File: src/rtl/pipeline_hazard_ctrl.sv
// pipeline_hazard_ctrl
//   Stall/flush controller for the 5-stage ARM pipeline.
//   It combines three sources:
//     - RAW hazards detected in ID.
//     - EXE branch-taken.
//     - A wait-state handshake FSM for the MEM-stage SRAM.
//   It also keeps a saturating count of freeze cycles.
//   Optional build macro: FORWARDING_EN. When it is defined, a forwarding unit
//   resolves most RAW cases, so only load-use against EXE still stalls.
module pipeline_hazard_ctrl #(
   parameter int REGFILE_ADDRESS_LEN = 4,
   parameter int SRAM_TIMEOUT        = 15,
   parameter int CNT_LEN             = 16
) (
   input  logic                           clk,
   input  logic                           rst,
   input  logic [REGFILE_ADDRESS_LEN-1:0] id_src1,
   input  logic [REGFILE_ADDRESS_LEN-1:0] id_src2,
   input  logic                           id_use_src1,
   input  logic                           id_use_src2,
   input  logic [REGFILE_ADDRESS_LEN-1:0] exe_dest,
   input  logic                           exe_wb_en,
   input  logic                           exe_mem_read,
   input  logic                           exe_branch_taken,
   input  logic [REGFILE_ADDRESS_LEN-1:0] mem_dest,
   input  logic                           mem_wb_en,
   input  logic                           mem_req_read,
   input  logic                           mem_req_write,
   input  logic                           sram_ready,
   output logic                           sram_req,
   output logic                           freeze,
   output logic                           hazard,
   output logic                           flush,
   output logic                           mem_stall,
   output logic                           timeout_err,
   output logic [CNT_LEN-1:0]             stall_count
);

   localparam int WCW = (SRAM_TIMEOUT > 1) ? $clog2(SRAM_TIMEOUT) : 1;
   localparam logic [WCW-1:0] WAIT_LAST = WCW'(SRAM_TIMEOUT - 1);

   typedef enum logic [1:0] {
      ST_IDLE = 2'd0,
      ST_WAIT = 2'd1,
      ST_DONE = 2'd2
   } state_t;

   state_t               r_state;
   logic [WCW-1:0]       r_wait_cnt;
   logic                 r_timeout_err;
   logic [CNT_LEN-1:0]   r_stall_count;

   logic w_req;
   logic w_m1;
   logic w_m2;
   logic w_n1;
   logic w_n2;
   logic w_raw;
   logic w_access;
   logic w_mem_stall;
   logic w_hazard;
   logic w_flush;
   logic w_freeze;

   assign w_req = mem_req_read | mem_req_write;

   // Operand matches against the producers still in flight in EXE and MEM.
   assign w_m1 = id_use_src1 & exe_wb_en & (id_src1 == exe_dest);
   assign w_m2 = id_use_src2 & exe_wb_en & (id_src2 == exe_dest);
   assign w_n1 = id_use_src1 & mem_wb_en & (id_src1 == mem_dest);
   assign w_n2 = id_use_src2 & mem_wb_en & (id_src2 == mem_dest);

`ifdef FORWARDING_EN
   // Forwarded values cover everything except a load result not yet read from memory.
   logic w_unused_fwd;
   assign w_unused_fwd = w_n1 ^ w_n2;
   assign w_raw = exe_mem_read & (w_m1 | w_m2);
`else
   // Without forwarding, the load flag carries no extra information.
   logic w_unused_fwd;
   assign w_unused_fwd = exe_mem_read;
   assign w_raw = w_m1 | w_m2 | w_n1 | w_n2;
`endif

   // The stall starts in the same cycle as the request, so the request cycle itself is included.
   assign w_access    = ((r_state == ST_IDLE) & w_req) | (r_state == ST_WAIT);
   assign w_mem_stall = rst & w_access;
   // A memory stall freezes everything. A branch held back by a stall is retried once the stall clears.
   assign w_flush     = rst & exe_branch_taken & ~w_mem_stall;
   assign w_hazard    = rst & w_raw & ~exe_branch_taken & ~w_mem_stall;
   assign w_freeze    = w_hazard | w_mem_stall;

   assign sram_req    = w_mem_stall;
   assign mem_stall   = w_mem_stall;
   assign hazard      = w_hazard;
   assign flush       = w_flush;
   assign freeze      = w_freeze;
   assign timeout_err = r_timeout_err;
   assign stall_count = r_stall_count;

   // SRAM handshake: IDLE -> WAIT on request.
   // WAIT -> DONE on ready, or after SRAM_TIMEOUT cycles. DONE lasts one cycle.
   always_ff @(posedge clk) begin
      if (!rst) begin
         r_state       <= ST_IDLE;
         r_wait_cnt    <= '0;
         r_timeout_err <= 1'b0;
      end else begin
         case (r_state)
            ST_IDLE: begin
               if (w_req) begin
                  r_state    <= ST_WAIT;
                  r_wait_cnt <= '0;
               end
            end
            ST_WAIT: begin
               if (sram_ready) begin
                  r_state <= ST_DONE;
               end else if (r_wait_cnt == WAIT_LAST) begin
                  r_state       <= ST_DONE;
                  r_timeout_err <= 1'b1;
               end else begin
                  r_wait_cnt <= r_wait_cnt + 1'b1;
               end
            end
            ST_DONE: begin
               // The same instruction is still in MEM, so its request must not restart an access.
               r_state <= ST_IDLE;
            end
            default: begin
               r_state <= ST_IDLE;
            end
         endcase
      end
   end

   // Count frozen cycles, saturating at all-ones.
   always_ff @(posedge clk) begin
      if (!rst) begin
         r_stall_count <= '0;
      end else if (w_freeze && (r_stall_count != {CNT_LEN{1'b1}})) begin
         r_stall_count <= r_stall_count + 1'b1;
      end
   end

endmodule

File: config.mk
export PLATFORM = asap7
export DESIGN_NAME = pipeline_hazard_ctrl
export DESIGN_NICKNAME = d
export VERILOG_FILES = /design/src/rtl/pipeline_hazard_ctrl.sv
export SDC_FILE = /design/constraint.sdc
export NUM_CORES = 1
export LEC_CHECK = 0
export BUFFER_PORTS_ARGS = -buffer_cell BUFx4_ASAP7_75t_R
export CORE_UTILIZATION = 48
export CORNER = WC
export DETAILED_ROUTE_END_ITERATION = 10
export PLACE_DENSITY = 0.74
export RECOVER_POWER = 100
export SETUP_SLACK_MARGIN = 2.0
export SYNTH_ARGS = -nofsm -noshare
export SYNTH_HDL_FRONTEND = slang
export SYNTH_SLANG_ARGS = --single-unit
File: constraint.sdc
# times in ps, capacitances in fF
create_clock -name clk -period 470 [get_ports clk]
set_input_delay 23.5 -clock clk [delete_from_list [all_inputs] [get_ports clk]]
set_output_delay 23.5 -clock clk [all_outputs]
set_load 1 [all_outputs]
==> Word level (Yosys, flattened, before mapping) <==
Index checks and enable logic that the tools add are counted.
{ "totals": {"reg_bits": 23, "elab_cells": 55} }
{ "classes": {"add_sub_neg": 2, "n_eq_ne": 11, "mux": 8, "reduce_logical": 6, "bitwise": 24} }
{ "op_table": {"columns": ["operator", "count"], "rows": [
  ["$add A16 B1 Y16 const B", 1],
  ["$eq A4 B4 Y1", 4],
  ["$ne A16 B16 Y1 const B", 1],
  ["$and A1 B1 Y1", 15],
  ["$mux W4", 3],
  ["$pmux W4 S2", 1],
  ["$mux W2", 3],
  ["$ne A2 B2 Y1 const B", 3],
  ["$or A1 B1 Y1", 6],
  ["$add A4 B1 Y4 const B", 1],
  ["$eq A4 B4 Y1 const B", 1],
  ["$pmux W2 S2", 1],
  ["$reduce_and A4 Y1", 1],
  ["$ne A3 B2 Y1 const B", 1],
  ["$not A1 Y1", 3],
  ["$reduce_and A3 Y1", 1],
  ["$eq A2 B1 Y1 const B", 1],
  ["$logic_not A2 Y1", 1],
  ["$reduce_and A2 Y1", 1],
  ["$reduce_bool A2 Y1", 1],
  ["$logic_and A1 B1 Y1", 1]
]} }

==> Longest topological paths before layout <==
Gate-level depths: netlist of run 1.
{ "depth": {"ltp_word": 10, "ltp_mapped": 8} }

==> Worst setup path before layout of run 1 <==
Ideal clock, no wire load.
{ "synth_timing": {"kind": "register to register", "startpoint": "reg r_stall_count[0], in the netlist stall_count[0]", "endpoint": "reg r_stall_count[11], in the netlist stall_count[11]", "setup_ps": 27.6, "required_ps": 442.4, "path_slack_ps": -47.7, "period_less_slack_ps": 517.7, "path_buffers": 0, "arrival_ps": 490.1, "path_stages_with_launch": 7, "cell_sequence": "DFFHQNx1 OR5x2 OR5x1 OR3x2 OA211x2 XNOR2x1 AND2x4"} }
{ "synth_between": {"elab_chain_cells": 2, "elab_cells_between_ends": 3, "cone_classes": "add/sub: 1; eq/ne: 1; reduce/logical: 1"} }
{ "synth_lines": {"columns": ["element", "line_no", "source"], "rows": [
  ["from (decl)", "51", "logic [CNT_LEN-1:0] r_stall_count;"],
  ["from (signal assigned)", "142", "r_stall_count <= r_stall_count + 1'b1;"],
  ["branches (longest 2 deep; another with $add A16 B1 Y16)", null, null]
]} }
Several ways; the timed one is not identified.
A chain may end at the register's enable or synchronous reset.

==> Worst setup path in the final report of run 1 <==
{ "layout_timing": {"startpoint": "reg r_stall_count[2], in the netlist stall_count[2]", "endpoint": "reg r_stall_count[1], in the netlist stall_count[1]"} }
{ "layout_between": {"elab_chain_cells": 2} }
{ "layout_lines": {"columns": ["element", "line_no", "source"], "rows": [
  ["$ne A16 B16 Y1", "141", "end else if (w_freeze && (r_stall_count != {CNT_LEN{1'b1}})) begin"],
  ["$logic_and A1 B1 Y1", "141", null]
]} }
Every way passes these cells.

==> results.py, run 1 <==
metrics = {
    "yosys": {
        "yosys.area.top_type_share_pct": 29.9,
        "synthXorXnorAreaFrac_pct": 15.5,
        "synth_area_sq_um": 22.4,
        "postSynthRegisterBits": 23,
        "synthMostInstantiatedCell": "INVx1_ASAP7_75t_R",
        "synth.net_count": 206,
        "yosysTopAreaCell": "DFFHQNx1_ASAP7_75t_R",
        "synth.avg_cell_area_sq_um": 0.125,
        "synth_commonest_cells": "33 x INVx1_ASAP7_75t_R, 23 x DFFHQNx1_ASAP7_75t_R, 13 x AND2x2_ASAP7_75t_R",
        "postSynth.asyncResetShare_pct": 0,
        "synth_fa_ha_area_share_pct": 0,
        "synthTopCellsByArea": "DFFHQNx1_ASAP7_75t_R 30%, XNOR2x2_ASAP7_75t_R 8.6%, INVx1_ASAP7_75t_R 6.4%",
        "ys.flop_type": "DFFHQNx1_ASAP7_75t_R",
        "synth-compound-area-share_pct": 20.6,
        "synth-seq-area-share_pct": 29.9,
        "postSynthCellCount": 179,
        "yosysWarnings": 1,
        "post_synth_num_cell_types": 33,
        "dominant_combinational_cell_family_by_area_after_synthesis": "simple AND/OR/NAND/NOR gates",
        "post_synth_and_or_nand_nor_area_fraction_pct": 25.2,
    },
    "timing": {
        "tightest_slew_ps": 108,
        "timing.final.crit_share_pct": 102,
        "setup_viol_count_final": 8,
        "finalSetupTns_ps": -54.5,
        "finalMaxSlewViolations": 0,
        "timing.clock.skew_ps": 6.24,
        "max_freq_mhz": 2080,
        "fin_ws_ps": -9.71,
        "timing.slew.headroom_pct": 66.2,
        "hold_viol_final": 0,
        "hold-worst-slack_ps": 5.16,
        "finalCriticalPeriod_ps": 480,
        "setup_repair_after_global_routing_missed_its_margin": "yes",
    },
    "power_and_ir_drop": {
        "p_sw_uw": 23.4,
        "switching_share_pct": 26.0,
        "finalPower_uw": 90.0,
        "combPwrFrac_pct": 25.0,
        "peakVddDrop_v": 0.000770,
        "leakagePower_nw": 447,
        "clockPowerShare_pct": 22.5,
        "powerDensity_nw_per_um2": 2980,
        "sequentialPowerShare_pct": 52.5,
        "cell_internal_power_uw": 66.1,
    },
    "worst_hold_path": {
        "timing.hold.worst.class": "in2reg",
        "hold_path_end": "stall_count[0]",
        "hold_path_depth": 2,
        "timing.hold.worst.start": "rst",
    },
    "cells_and_area": {
        "insertedDiodeCount": 0,
        "area_delta_synth_final_pct": 34.7,
        "num-nets-final": 275,
        "final_core_util_pct": 65.7,
        "post_route_cells_drive_above_1_share_pct": 52.2,
        "design_area_sq_um": 30.2,
    },
    "global_route": {
        "overflow": 0,
        "via_count_of_the_first_global_routing_pass": 1837,
        "grt_max_degree": 21,
        "track_usage_pct": 7.84,
        "grt_first_pass_wirelength_um": 794,
    },
    "placed_design": {
        "dpl.hpwl_um": 397,
        "placedInstanceArea_sq_um": 29.4,
        "last_weighted_congestion_value_of_the_routability_driven_placer": 0.526,
        "buffer_ports.inserted": 47,
    },
    "clock_tree": {
        "clock_tree.root_cell": "BUFx2_ASAP7_75t_R",
        "max-clock-path-buffers": 2,
        "cts_buffers": 3,
        "clock_tree_from_tritoncts": "done",
        "clock_pin_slew_on_the_worst_setup_and_hold_paths_ps": 59,
        "clk-insertion-delay-late_ps": 72,
        "numClockSinks": 23,
        "h-tree-depth": 1,
    },
    "detailed_routing": {
        "first_iter_violations": 35,
        "num_vias": 1757,
        "wl_per_cell_um": 1.59,
        "antenna_violating_nets_post_route": 0,
        "drc": 0,
        "wl_um": 471,
        "drt_first_pass_iters": 3,
        "routed_via_density": 5.92,
    },
    "setup_path": {
        "critical_path.reg2reg.startpoint": "stall_count[2]",
        "ff2ff_path_depth": 7,
        "critical_path_arrival_ps": 539,
        "crit_fanout": 4,
        "setup.worst_path.end_class": "flop",
        "setup.worst_path.class": "reg2reg",
        "r2r_setup_slack_ps": -10,
        "worst-endpoint-required_ps": 529,
        "kind_of_start_point_of_the_critical_path": "flop",
        "timing.rr.end": "stall_count[1]",
    },
    "outcome": {
        "violations": "setup timing",
        "run_status": "finished with violations",
    },
    "floorplanning": {
        "die_boundary_height_um": 8.83,
        "initial_utilization_pct": 48.8,
        "fp.dieW_um": 8.83,
        "design.die.area_sq_um": 78.0,
        "row_count": 25,
        "ios": 49,
        "coreArea_sq_um": 45.9,
    },
    "run": {
        "drv_cap": 0,
    },
}
## registers in the layout, indices dropped and copies added (netlist names)
signal       flops
r_state          2
stall_count     16
r_wait_cnt       4
timeout_err      1
## area by class of cell
cell class                 instances  area [sq um]
clock buffer                       4         0.292
sequential                        23          6.71
timing repair buffer              69          6.42
tap                               50          1.46
multi-input combinational        117          13.8
inverter                          34          1.49
fill                             261          15.7
## critical path: stages (launching register included)
cell                  delay (ps)
DFFHQNx1_ASAP7_75t_R          91
OR5x2_ASAP7_75t_R             92
OR5x1_ASAP7_75t_R             78
BUFx3_ASAP7_75t_R             34
OR3x1_ASAP7_75t_R             55
OA211x2_ASAP7_75t_R           64
XNOR2x1_ASAP7_75t_R           20
AND2x2_ASAP7_75t_R            32
## cell usage in the layout, fill, tap and decap left out, types with 2 or more instances in the layout
master,netlist,final
AOI21x1_ASAP7_75t_R,6,6
OA21x2_ASAP7_75t_R,7,7
XNOR2x2_ASAP7_75t_R,12,12
NAND2x1_ASAP7_75t_R,2,2
AND2x2_ASAP7_75t_R,13,13
DFFHQNx1_ASAP7_75t_R,23,23
AOI22x1_ASAP7_75t_R,2,2
AO21x1_ASAP7_75t_R,3,3
NOR3x1_ASAP7_75t_R,3,3
OR2x2_ASAP7_75t_R,2,2
AND3x1_ASAP7_75t_R,12,12
AND5x1_ASAP7_75t_R,2,2
AND4x1_ASAP7_75t_R,3,3
XNOR2x1_ASAP7_75t_R,8,8
OR4x2_ASAP7_75t_R,3,3
BUFx2_ASAP7_75t_R,5,25
OA211x2_ASAP7_75t_R,10,10
OAI21x1_ASAP7_75t_R,3,3
OR3x1_ASAP7_75t_R,5,6
NOR2x1_ASAP7_75t_R,8,8
OA31x2_ASAP7_75t_R,2,2
INVx1_ASAP7_75t_R,33,34
OA222x2_ASAP7_75t_R,2,2
BUFx4_ASAP7_75t_R,1,47
## per-stage QoR
step / std cells / setup WS [ps]
after floorplan: 179 / -42.2
after global placement: 286 / -4.98
after detailed placement: 286 / -10.8
after CTS: 294 / -11.3
after global routing: 297 / -20.6
final: 297 / -9.71
## power by group through the flow
stage	Clock (mW)	Sequential [mW]	Combinational (mW)
5_1_grt	0.0216	0.0473	0.0234
4_1_cts	0.0204	0.0472	0.0224
3_3_place_gp	0	0.0492	0.0217
3_5_place_dp	0	0.0492	0.0222
2_1_floorplan	0	0.0495	0.0130
6_report	0.0203	0.0473	0.0225
## timing repair
item | CTS | global route
hold buffers | 1 | 0
gates resized for setup | 0 | 0
cloned | 1 | 0
pin swaps | 5 | 5
endpoints found under the hold margin | 1 | 0
setup buffers | 2 | 3
setup endpoints to repair | 10 | 13
## worst max-delay path by stage
stage	startpoint	to	slack, ps
floorplan	stall_count[1]	stall_count[12]	-42
global placement	stall_count[2]	stall_count[12]	-5
detailed placement	stall_count[2]	stall_count[12]	-11
CTS	stall_count[2]	stall_count[12]	-11
global route	stall_count[4]	stall_count[9]	-21
finish	stall_count[2]	stall_count[1]	-10
## kinds of logic after synthesis
group,after synthesis
buffers and inverters,40
AO/OA/AOI/OAI,37
flip-flops,23
AND/OR/NAND/NOR,58
XOR/XNOR,21
## metal layers
metal	wire, um	vias to the layer above	part of all wire, %	global-route usage [%]
M3	243	81	52	17.4
M2	170	923	36	15.0
M4	36	23	7.6	2.24
M7	0	-	0	0
M1	-	730	-	-
M6	0	0	0	0
M5	20	0	4.2	3.13
No activity file was read; power rests on OpenSTA's default activity.
==> run 2, diff against run 1 <==
Settings changed: CELL_PAD_IN_SITES_DETAIL_PLACEMENT set to 1, CELL_PAD_IN_SITES_GLOBAL_PLACEMENT set to 1, CORE_UTILIZATION 48 to 37, RECOVER_POWER 100 to not set, SLEW_MARGIN set to 25.
==> run 2 against run 1 <==
Net effect: the flow still finishes with violations (setup timing); routed wire length rose by 3.4%; critical endpoint is now stall_count[9]; cell area rose by 1.3%; critical path type unchanged; combinational power barely moved; count of clock-buffer cells in the layout did not move; fmax rose by 0.35%; clock power rose by 29%; register-to-register slack improved by 2 ps.
==> results.py, run 2 (same netlist as run 1, synthesis figures left out) <==
metrics = {
    "setup_path": {
        "kind_of_start_point_of_the_critical_path": "flop",
        "timing.rr.end": "stall_count[9]",
        "r2r_setup_slack_ps": -8,
        "setup.worst_path.end_class": "flop",
        "critical_path.reg2reg.startpoint": "stall_count[2]",
        "setup.worst_path.class": "reg2reg",
        "ff2ff_path_depth": 7,
        "critical_path_cell_by_cell": "OR5x2 > OR5x1 > BUFx2 > OR3x1 > OA211x2 > XNOR2x1 > AND2x2",
        "critical-path-slowest-cell": "DFFHQNx1_ASAP7_75t_R",
        "crit_fanout": 4,
        "critical_path_arrival_ps": 539,
        "worst-endpoint-required_ps": 531,
        "crit_path_max_cell_delay_ps": 92,
    },
    "detailed_routing": {
        "routed_via_density": 5.84,
        "wl_um": 487,
        "drc": 0,
        "num_vias": 1771,
        "drt_first_pass_iters": 4,
        "first_iter_violations": 26,
        "antenna_violating_nets_post_route": 0,
        "wl_per_cell_um": 1.61,
    },
    "global_route": {
        "m4_global_route_usage_pct": 2.64,
        "track_usage_pct": 6.36,
        "overflow": 0,
        "groute.layer.m2.usage_pct": 12.1,
        "global_route.usage.m3_pct": 13.8,
        "grt_max_degree": 21,
        "via_count_of_the_first_global_routing_pass": 1828,
        "busiest_layer": "M3",
        "grt_first_pass_wirelength_um": 803,
    },
    "outcome": {
        "violations": "setup timing",
        "run_status": "finished with violations",
    },
    "worst_hold_path": {
        "timing.hold.worst.class": "in2reg",
        "hold_path_depth": 2,
        "hold_path_end": "stall_count[13]",
        "timing.hold.worst.start": "rst",
    },
    "power_and_ir_drop": {
        "cell_internal_power_uw": 71.7,
        "leakagePower_nw": 453,
        "finalPower_uw": 96.0,
        "clockPowerShare_pct": 27.3,
        "switching_share_pct": 24.8,
        "peakVddDrop_v": 0.000864,
        "powerDensity_nw_per_um2": 3140,
        "sequentialPowerShare_pct": 49.3,
        "p_sw_uw": 23.8,
        "combPwrFrac_pct": 23.4,
    },
    "placed_design": {
        "buffer_ports.inserted": 47,
        "dpl.hpwl_um": 411,
        "placed_cells_incl_taps": 293,
        "last_weighted_congestion_value_of_the_routability_driven_placer": 0.522,
        "place_ws_ps": -8.99,
        "placedInstanceArea_sq_um": 29.6,
    },
    "floorplanning": {
        "design.die.area_sq_um": 95.7,
        "coreArea_sq_um": 58.4,
        "die_boundary_height_um": 9.78,
        "ios": 49,
        "fp.dieW_um": 9.78,
        "initial_utilization_pct": 38.4,
        "row_count": 28,
    },
    "timing": {
        "setup_repair_after_global_routing_missed_its_margin": "yes",
        "timing.final.crit_share_pct": 102,
        "tightest_slew_ps": 106,
        "finalMaxSlewViolations": 0,
        "timing.clock.skew_ps": 7.31,
        "max_freq_mhz": 2090,
        "hold_viol_final": 0,
        "setup_viol_count_final": 7,
        "timing.slew.headroom_pct": 67.0,
        "fin_ws_ps": -8.05,
        "finalCriticalPeriod_ps": 478,
    },
    "cells_and_area": {
        "most-common-layout-cells": "47 x BUFx4_ASAP7_75t_R, 33 x INVx1_ASAP7_75t_R, 24 x BUFx2_ASAP7_75t_R",
        "final_core_util_pct": 52.3,
        "design_area_sq_um": 30.6,
        "finalNonFillerCells": 303,
        "num-nets-final": 275,
        "area_delta_synth_final_pct": 36.4,
        "insertedDiodeCount": 0,
        "final_common_cell": "BUFx4_ASAP7_75t_R",
        "largest_register_ff_count": 16,
        "post_route_cells_drive_above_1_share_pct": 52.6,
    },
    "run": {
        "drv_cap": 0,
    },
    "clock_tree": {
        "clk-insertion-delay-late_ps": 73,
        "cts_buffers": 3,
        "cts.repair.resized": 0,
        "clock_tree.root_cell": "BUFx2_ASAP7_75t_R",
        "h-tree-depth": 1,
        "clock_pin_slew_on_the_worst_setup_and_hold_paths_ps": 63,
        "numClockSinks": 23,
        "clock_tree_from_tritoncts": "done",
        "max-clock-path-buffers": 2,
    },
}
[run 2: cell count changes in the layout (fill, tap and decap cells not counted)]
cell	change
BUFx10_ASAP7_75t_R	+1
BUFx3_ASAP7_75t_R	-1
BUFx6f_ASAP7_75t_R	+1
INVx2_ASAP7_75t_R	+1
INVx1_ASAP7_75t_R	-1
BUFx2_ASAP7_75t_R	-1
[run 2: timing repair]
action,in CTS,in global routing
hold endpoints to repair,1,1
endpoints found under the setup margin,8,13
cloned,1,0
setup buffers,2,1
pin swaps,7,5
hold buffers,1,1
[run 2: how the worst max path moves through the flow]
| stage | slack (ps) | to | cells after the start | from |
|---|---|---|---|---|
| detailed placement | -9 | stall_count[12] | 6 | stall_count[2] |
| floorplan | -42 | stall_count[12] | 6 | stall_count[1] |
| global placement | -2 | stall_count[12] | 6 | stall_count[1] |
| CTS | -12 | stall_count[11] | 6 | stall_count[2] |
| global route | -20 | stall_count[11] | 6 | stall_count[2] |
| finish | -8 | stall_count[9] | 7 | stall_count[2] |
[run 2: power groups by stage]
stage	registers (mW)	logic (mW)	clock network [mW]
4_1_cts	0.0474	0.0225	0.0267
3_5_place_dp	0.0493	0.0223	0
3_3_place_gp	0.0493	0.0221	0
2_1_floorplan	0.0495	0.0130	0
6_report	0.0474	0.0225	0.0262
5_1_grt	0.0475	0.0235	0.0281
[run 2: layout make-up]
cell class	count	area, sq um
fillers	433	27.8
multi-input cells	117	13.8
flip-flops and latches	23	6.71
repair buffers	69	6.47
well taps	56	1.63
inverters	34	1.50
clock buffers	4	0.423
[run 2: metal layers]
metal / routed length [um] / share of wire, %
M7: 0 / 0
M6: 0 / 0
M5: 18 / 3.7
M4: 45 / 9.2
M3: 249 / 51
M2: 172 / 35
[run 2: through the flow]
stage,hold WS [ps],TNS [ps]
after floorplan,41.9,-390
after global placement,78.0,-4.76
after detailed placement,78.7,-29.6
after CTS,2.20,-62.3
after global routing,0.155,-154
final,5.32,-45.9
[run 2: worst max-delay path: cells and delay by family (launching register included)]
kind / cells / cell delay (ps)
xor+xnor: 1 / 18
buf+inv: 1 / 37
compound gates: 1 / 62
simple gates: 4 / 256
flops: 1 / 92
==> run 3, diff against run 2 <==
Settings changed: BUFFER_PORTS_ARGS -buffer_cell BUFx4_ASAP7_75t_R to -buffer_cell BUFx3_ASAP7_75t_R, SETUP_SLACK_MARGIN 2.0 to not set.
==> run 3 against run 2 <==
Net effect: routed wire length shrank 2.7%; worst hold slack gained 3.9 ps; count of clock-buffer cells in the layout is the same; highest routed layer unchanged; the flow still finishes with violations (setup timing); sequential share of layout area rose by 0.54 points; utilization down 1.2 points.
==> results.py, run 3 (same netlist as run 1, synthesis figures left out) <==
metrics = {
    "outcome": {
        "run_status": "finished with violations",
        "violations": "setup timing",
    },
    "placed_design": {
        "dpl.hpwl_um": 392,
        "last_weighted_congestion_value_of_the_routability_driven_placer": 0.513,
        "buffer_ports.inserted": 47,
        "placed_cells_incl_taps": 294,
        "place_ws_ps": -5.85,
    },
    "power_and_ir_drop": {
        "peakVddDrop_v": 0.000809,
        "cell_internal_power_uw": 65.7,
        "combPwrFrac_pct": 24.4,
        "clockPowerShare_pct": 22.9,
        "sequentialPowerShare_pct": 52.7,
        "powerDensity_nw_per_um2": 3010,
        "switching_share_pct": 26.4,
        "p_sw_uw": 23.7,
        "finalPower_uw": 89.8,
        "leakagePower_nw": 426,
    },
    "detailed_routing": {
        "first_iter_violations": 25,
        "wl_m2_um": 183,
        "antenna_violating_nets_post_route": 0,
        "routed-wl-m4_um": 38,
        "num_vias": 1785,
        "wl_per_cell_um": 1.55,
        "drc": 0,
        "detailroute.wirelength.m3_um": 232,
        "wl_um": 474,
        "drt_first_pass_iters": 3,
        "routed_via_density": 5.85,
    },
    "timing": {
        "finalMaxSlewViolations": 0,
        "fin_ws_ps": -5.59,
        "finalCriticalPeriod_ps": 476,
        "timing.slew.headroom_pct": 66.4,
        "setup_repair_after_global_routing_missed_its_margin": "yes",
        "timing.clock.skew_ps": 7.30,
        "hold_viol_final": 0,
        "hold-worst-slack_ps": 9.19,
        "setup_viol_count_final": 7,
        "timing.final.crit_share_pct": 101,
        "max_freq_mhz": 2100,
        "finalSetupTns_ps": -26.4,
        "tightest_slew_ps": 107,
    },
    "cells_and_area": {
        "area_delta_synth_final_pct": 33.1,
        "insertedDiodeCount": 0,
        "filler_cell_count": 434,
        "finalNonFillerCells": 305,
        "most-common-layout-cells": "48 x BUFx3_ASAP7_75t_R, 33 x INVx1_ASAP7_75t_R, 27 x BUFx2_ASAP7_75t_R",
        "multi_input_logic_area_sq_um": 13.8,
        "num-nets-final": 277,
        "largest_register_ff_count": 16,
        "post_route_cells_drive_above_1_share_pct": 53.0,
        "final_common_cell": "BUFx3_ASAP7_75t_R",
        "area.sequential_sq_um": 6.71,
    },
    "floorplanning": {
        "die_boundary_height_um": 9.78,
        "design.die.area_sq_um": 95.7,
        "ios": 49,
        "coreArea_sq_um": 58.4,
        "row_count": 28,
        "fp.dieW_um": 9.78,
        "initial_utilization_pct": 38.4,
    },
    "global_route": {
        "via_count_of_the_first_global_routing_pass": 1787,
        "track_usage_pct": 6.26,
        "grt_max_degree": 15,
        "overflow": 0,
        "grt_first_pass_wirelength_um": 779,
    },
    "setup_path": {
        "worst-endpoint-required_ps": 529,
        "setup.worst_path.end_class": "flop",
        "setup.worst_path.class": "reg2reg",
        "worst_path_dominant_cell_family": "simple AND/OR/NAND/NOR gates",
        "critical_path_cell_by_cell": "OR5x2 > OR5x1 > BUFx3 > OR3x1 > OA211x2 > XNOR2x1 > AND2x2",
        "crit_path_max_cell_delay_ps": 92,
        "crit_fanout": 4,
        "kind_of_start_point_of_the_critical_path": "flop",
        "critical-path-slowest-cell": "DFFHQNx1_ASAP7_75t_R",
        "critical_path_arrival_ps": 535,
        "worst-path-buf-inv": 1,
    },
    "clock_tree": {
        "cts_buffers": 3,
        "h-tree-depth": 1,
        "numClockSinks": 23,
        "clock_tree.root_cell": "BUFx2_ASAP7_75t_R",
        "clk-insertion-delay-late_ps": 73,
        "max-clock-path-buffers": 2,
        "cts.repair.resized": 0,
        "clock_pin_slew_on_the_worst_setup_and_hold_paths_ps": 59,
        "clock_tree_from_tritoncts": "done",
    },
    "worst_hold_path": {
        "timing.hold.worst.class": "in2reg",
    },
    "run": {
        "drv_cap": 0,
    },
}
-- run 3: cell count changes in the layout (fill, tap and decap cells not counted), sizes merged --
cell / previous run / this run
BUF: 73 / 75
-- run 3: layout make-up --
type,count,area share [%]
clock buffer,4,0.978
tap,56,5.47
sequential,23,22.5
timing repair buffer,71,19.7
multi-input combinational,117,46.3
inverter,34,5.03
-- run 3: path summary, 6_finish.rpt --
| check | from | end | slack [ps] | depth (start not counted) |
|---|---|---|---|---|
| setup / recovery | stall_count[1] | stall_count[9] | -6 | 7 |
| hold / removal | exe_branch_taken | stall_count[14] | 9 | 3 |
| setup reg to reg | stall_count[1] | stall_count[9] | -6 | 7 |
| hold reg to reg | timeout_err | timeout_err | 80 | 1 |
-- run 3: power groups by stage --
stage	clock network, mW	registers, mW	logic (mW)
after floorplan	0	0.0495	0.0130
after global placement	0	0.0493	0.0212
after detailed placement	0	0.0493	0.0214
after CTS	0.0211	0.0474	0.0219
after global routing	0.0227	0.0475	0.0229
final	0.0206	0.0474	0.0219
-- run 3: stage by stage --
stage                     utilization (%)  cell area [sq um]
after floorplan                         -               22.4
after global placement               49.7               29.0
after detailed placement             49.7               29.0
after CTS                            51.0               29.8
after global routing                 51.1               29.8
final                                51.1               29.8
-- run 3: tightest hold or removal path: stages --
cell                  delay, ps
BUFx3_ASAP7_75t_R            21
AO221x2_ASAP7_75t_R          43
AOI211x1_ASAP7_75t_R         22
-- run 3: what timing repair did --
| item | 4_1_cts | 5_1_grt |
|---|---|---|
| pin swaps | 4 | 4 |
| setup buffers | 1 | 1 |
| gates cloned | 1 | 0 |
| endpoints found under the setup margin | 5 | 12 |
| hold buffers | 4 | 0 |
| hold endpoints to repair | 8 | 0 |
-- run 3: layer usage --
layer,global-route usage [%],part of all wire (%)
M3,12.9,49
M7,0,0
M6,0,0
M4,2.51,8.0
M2,12.6,39
M5,2.49,4.0
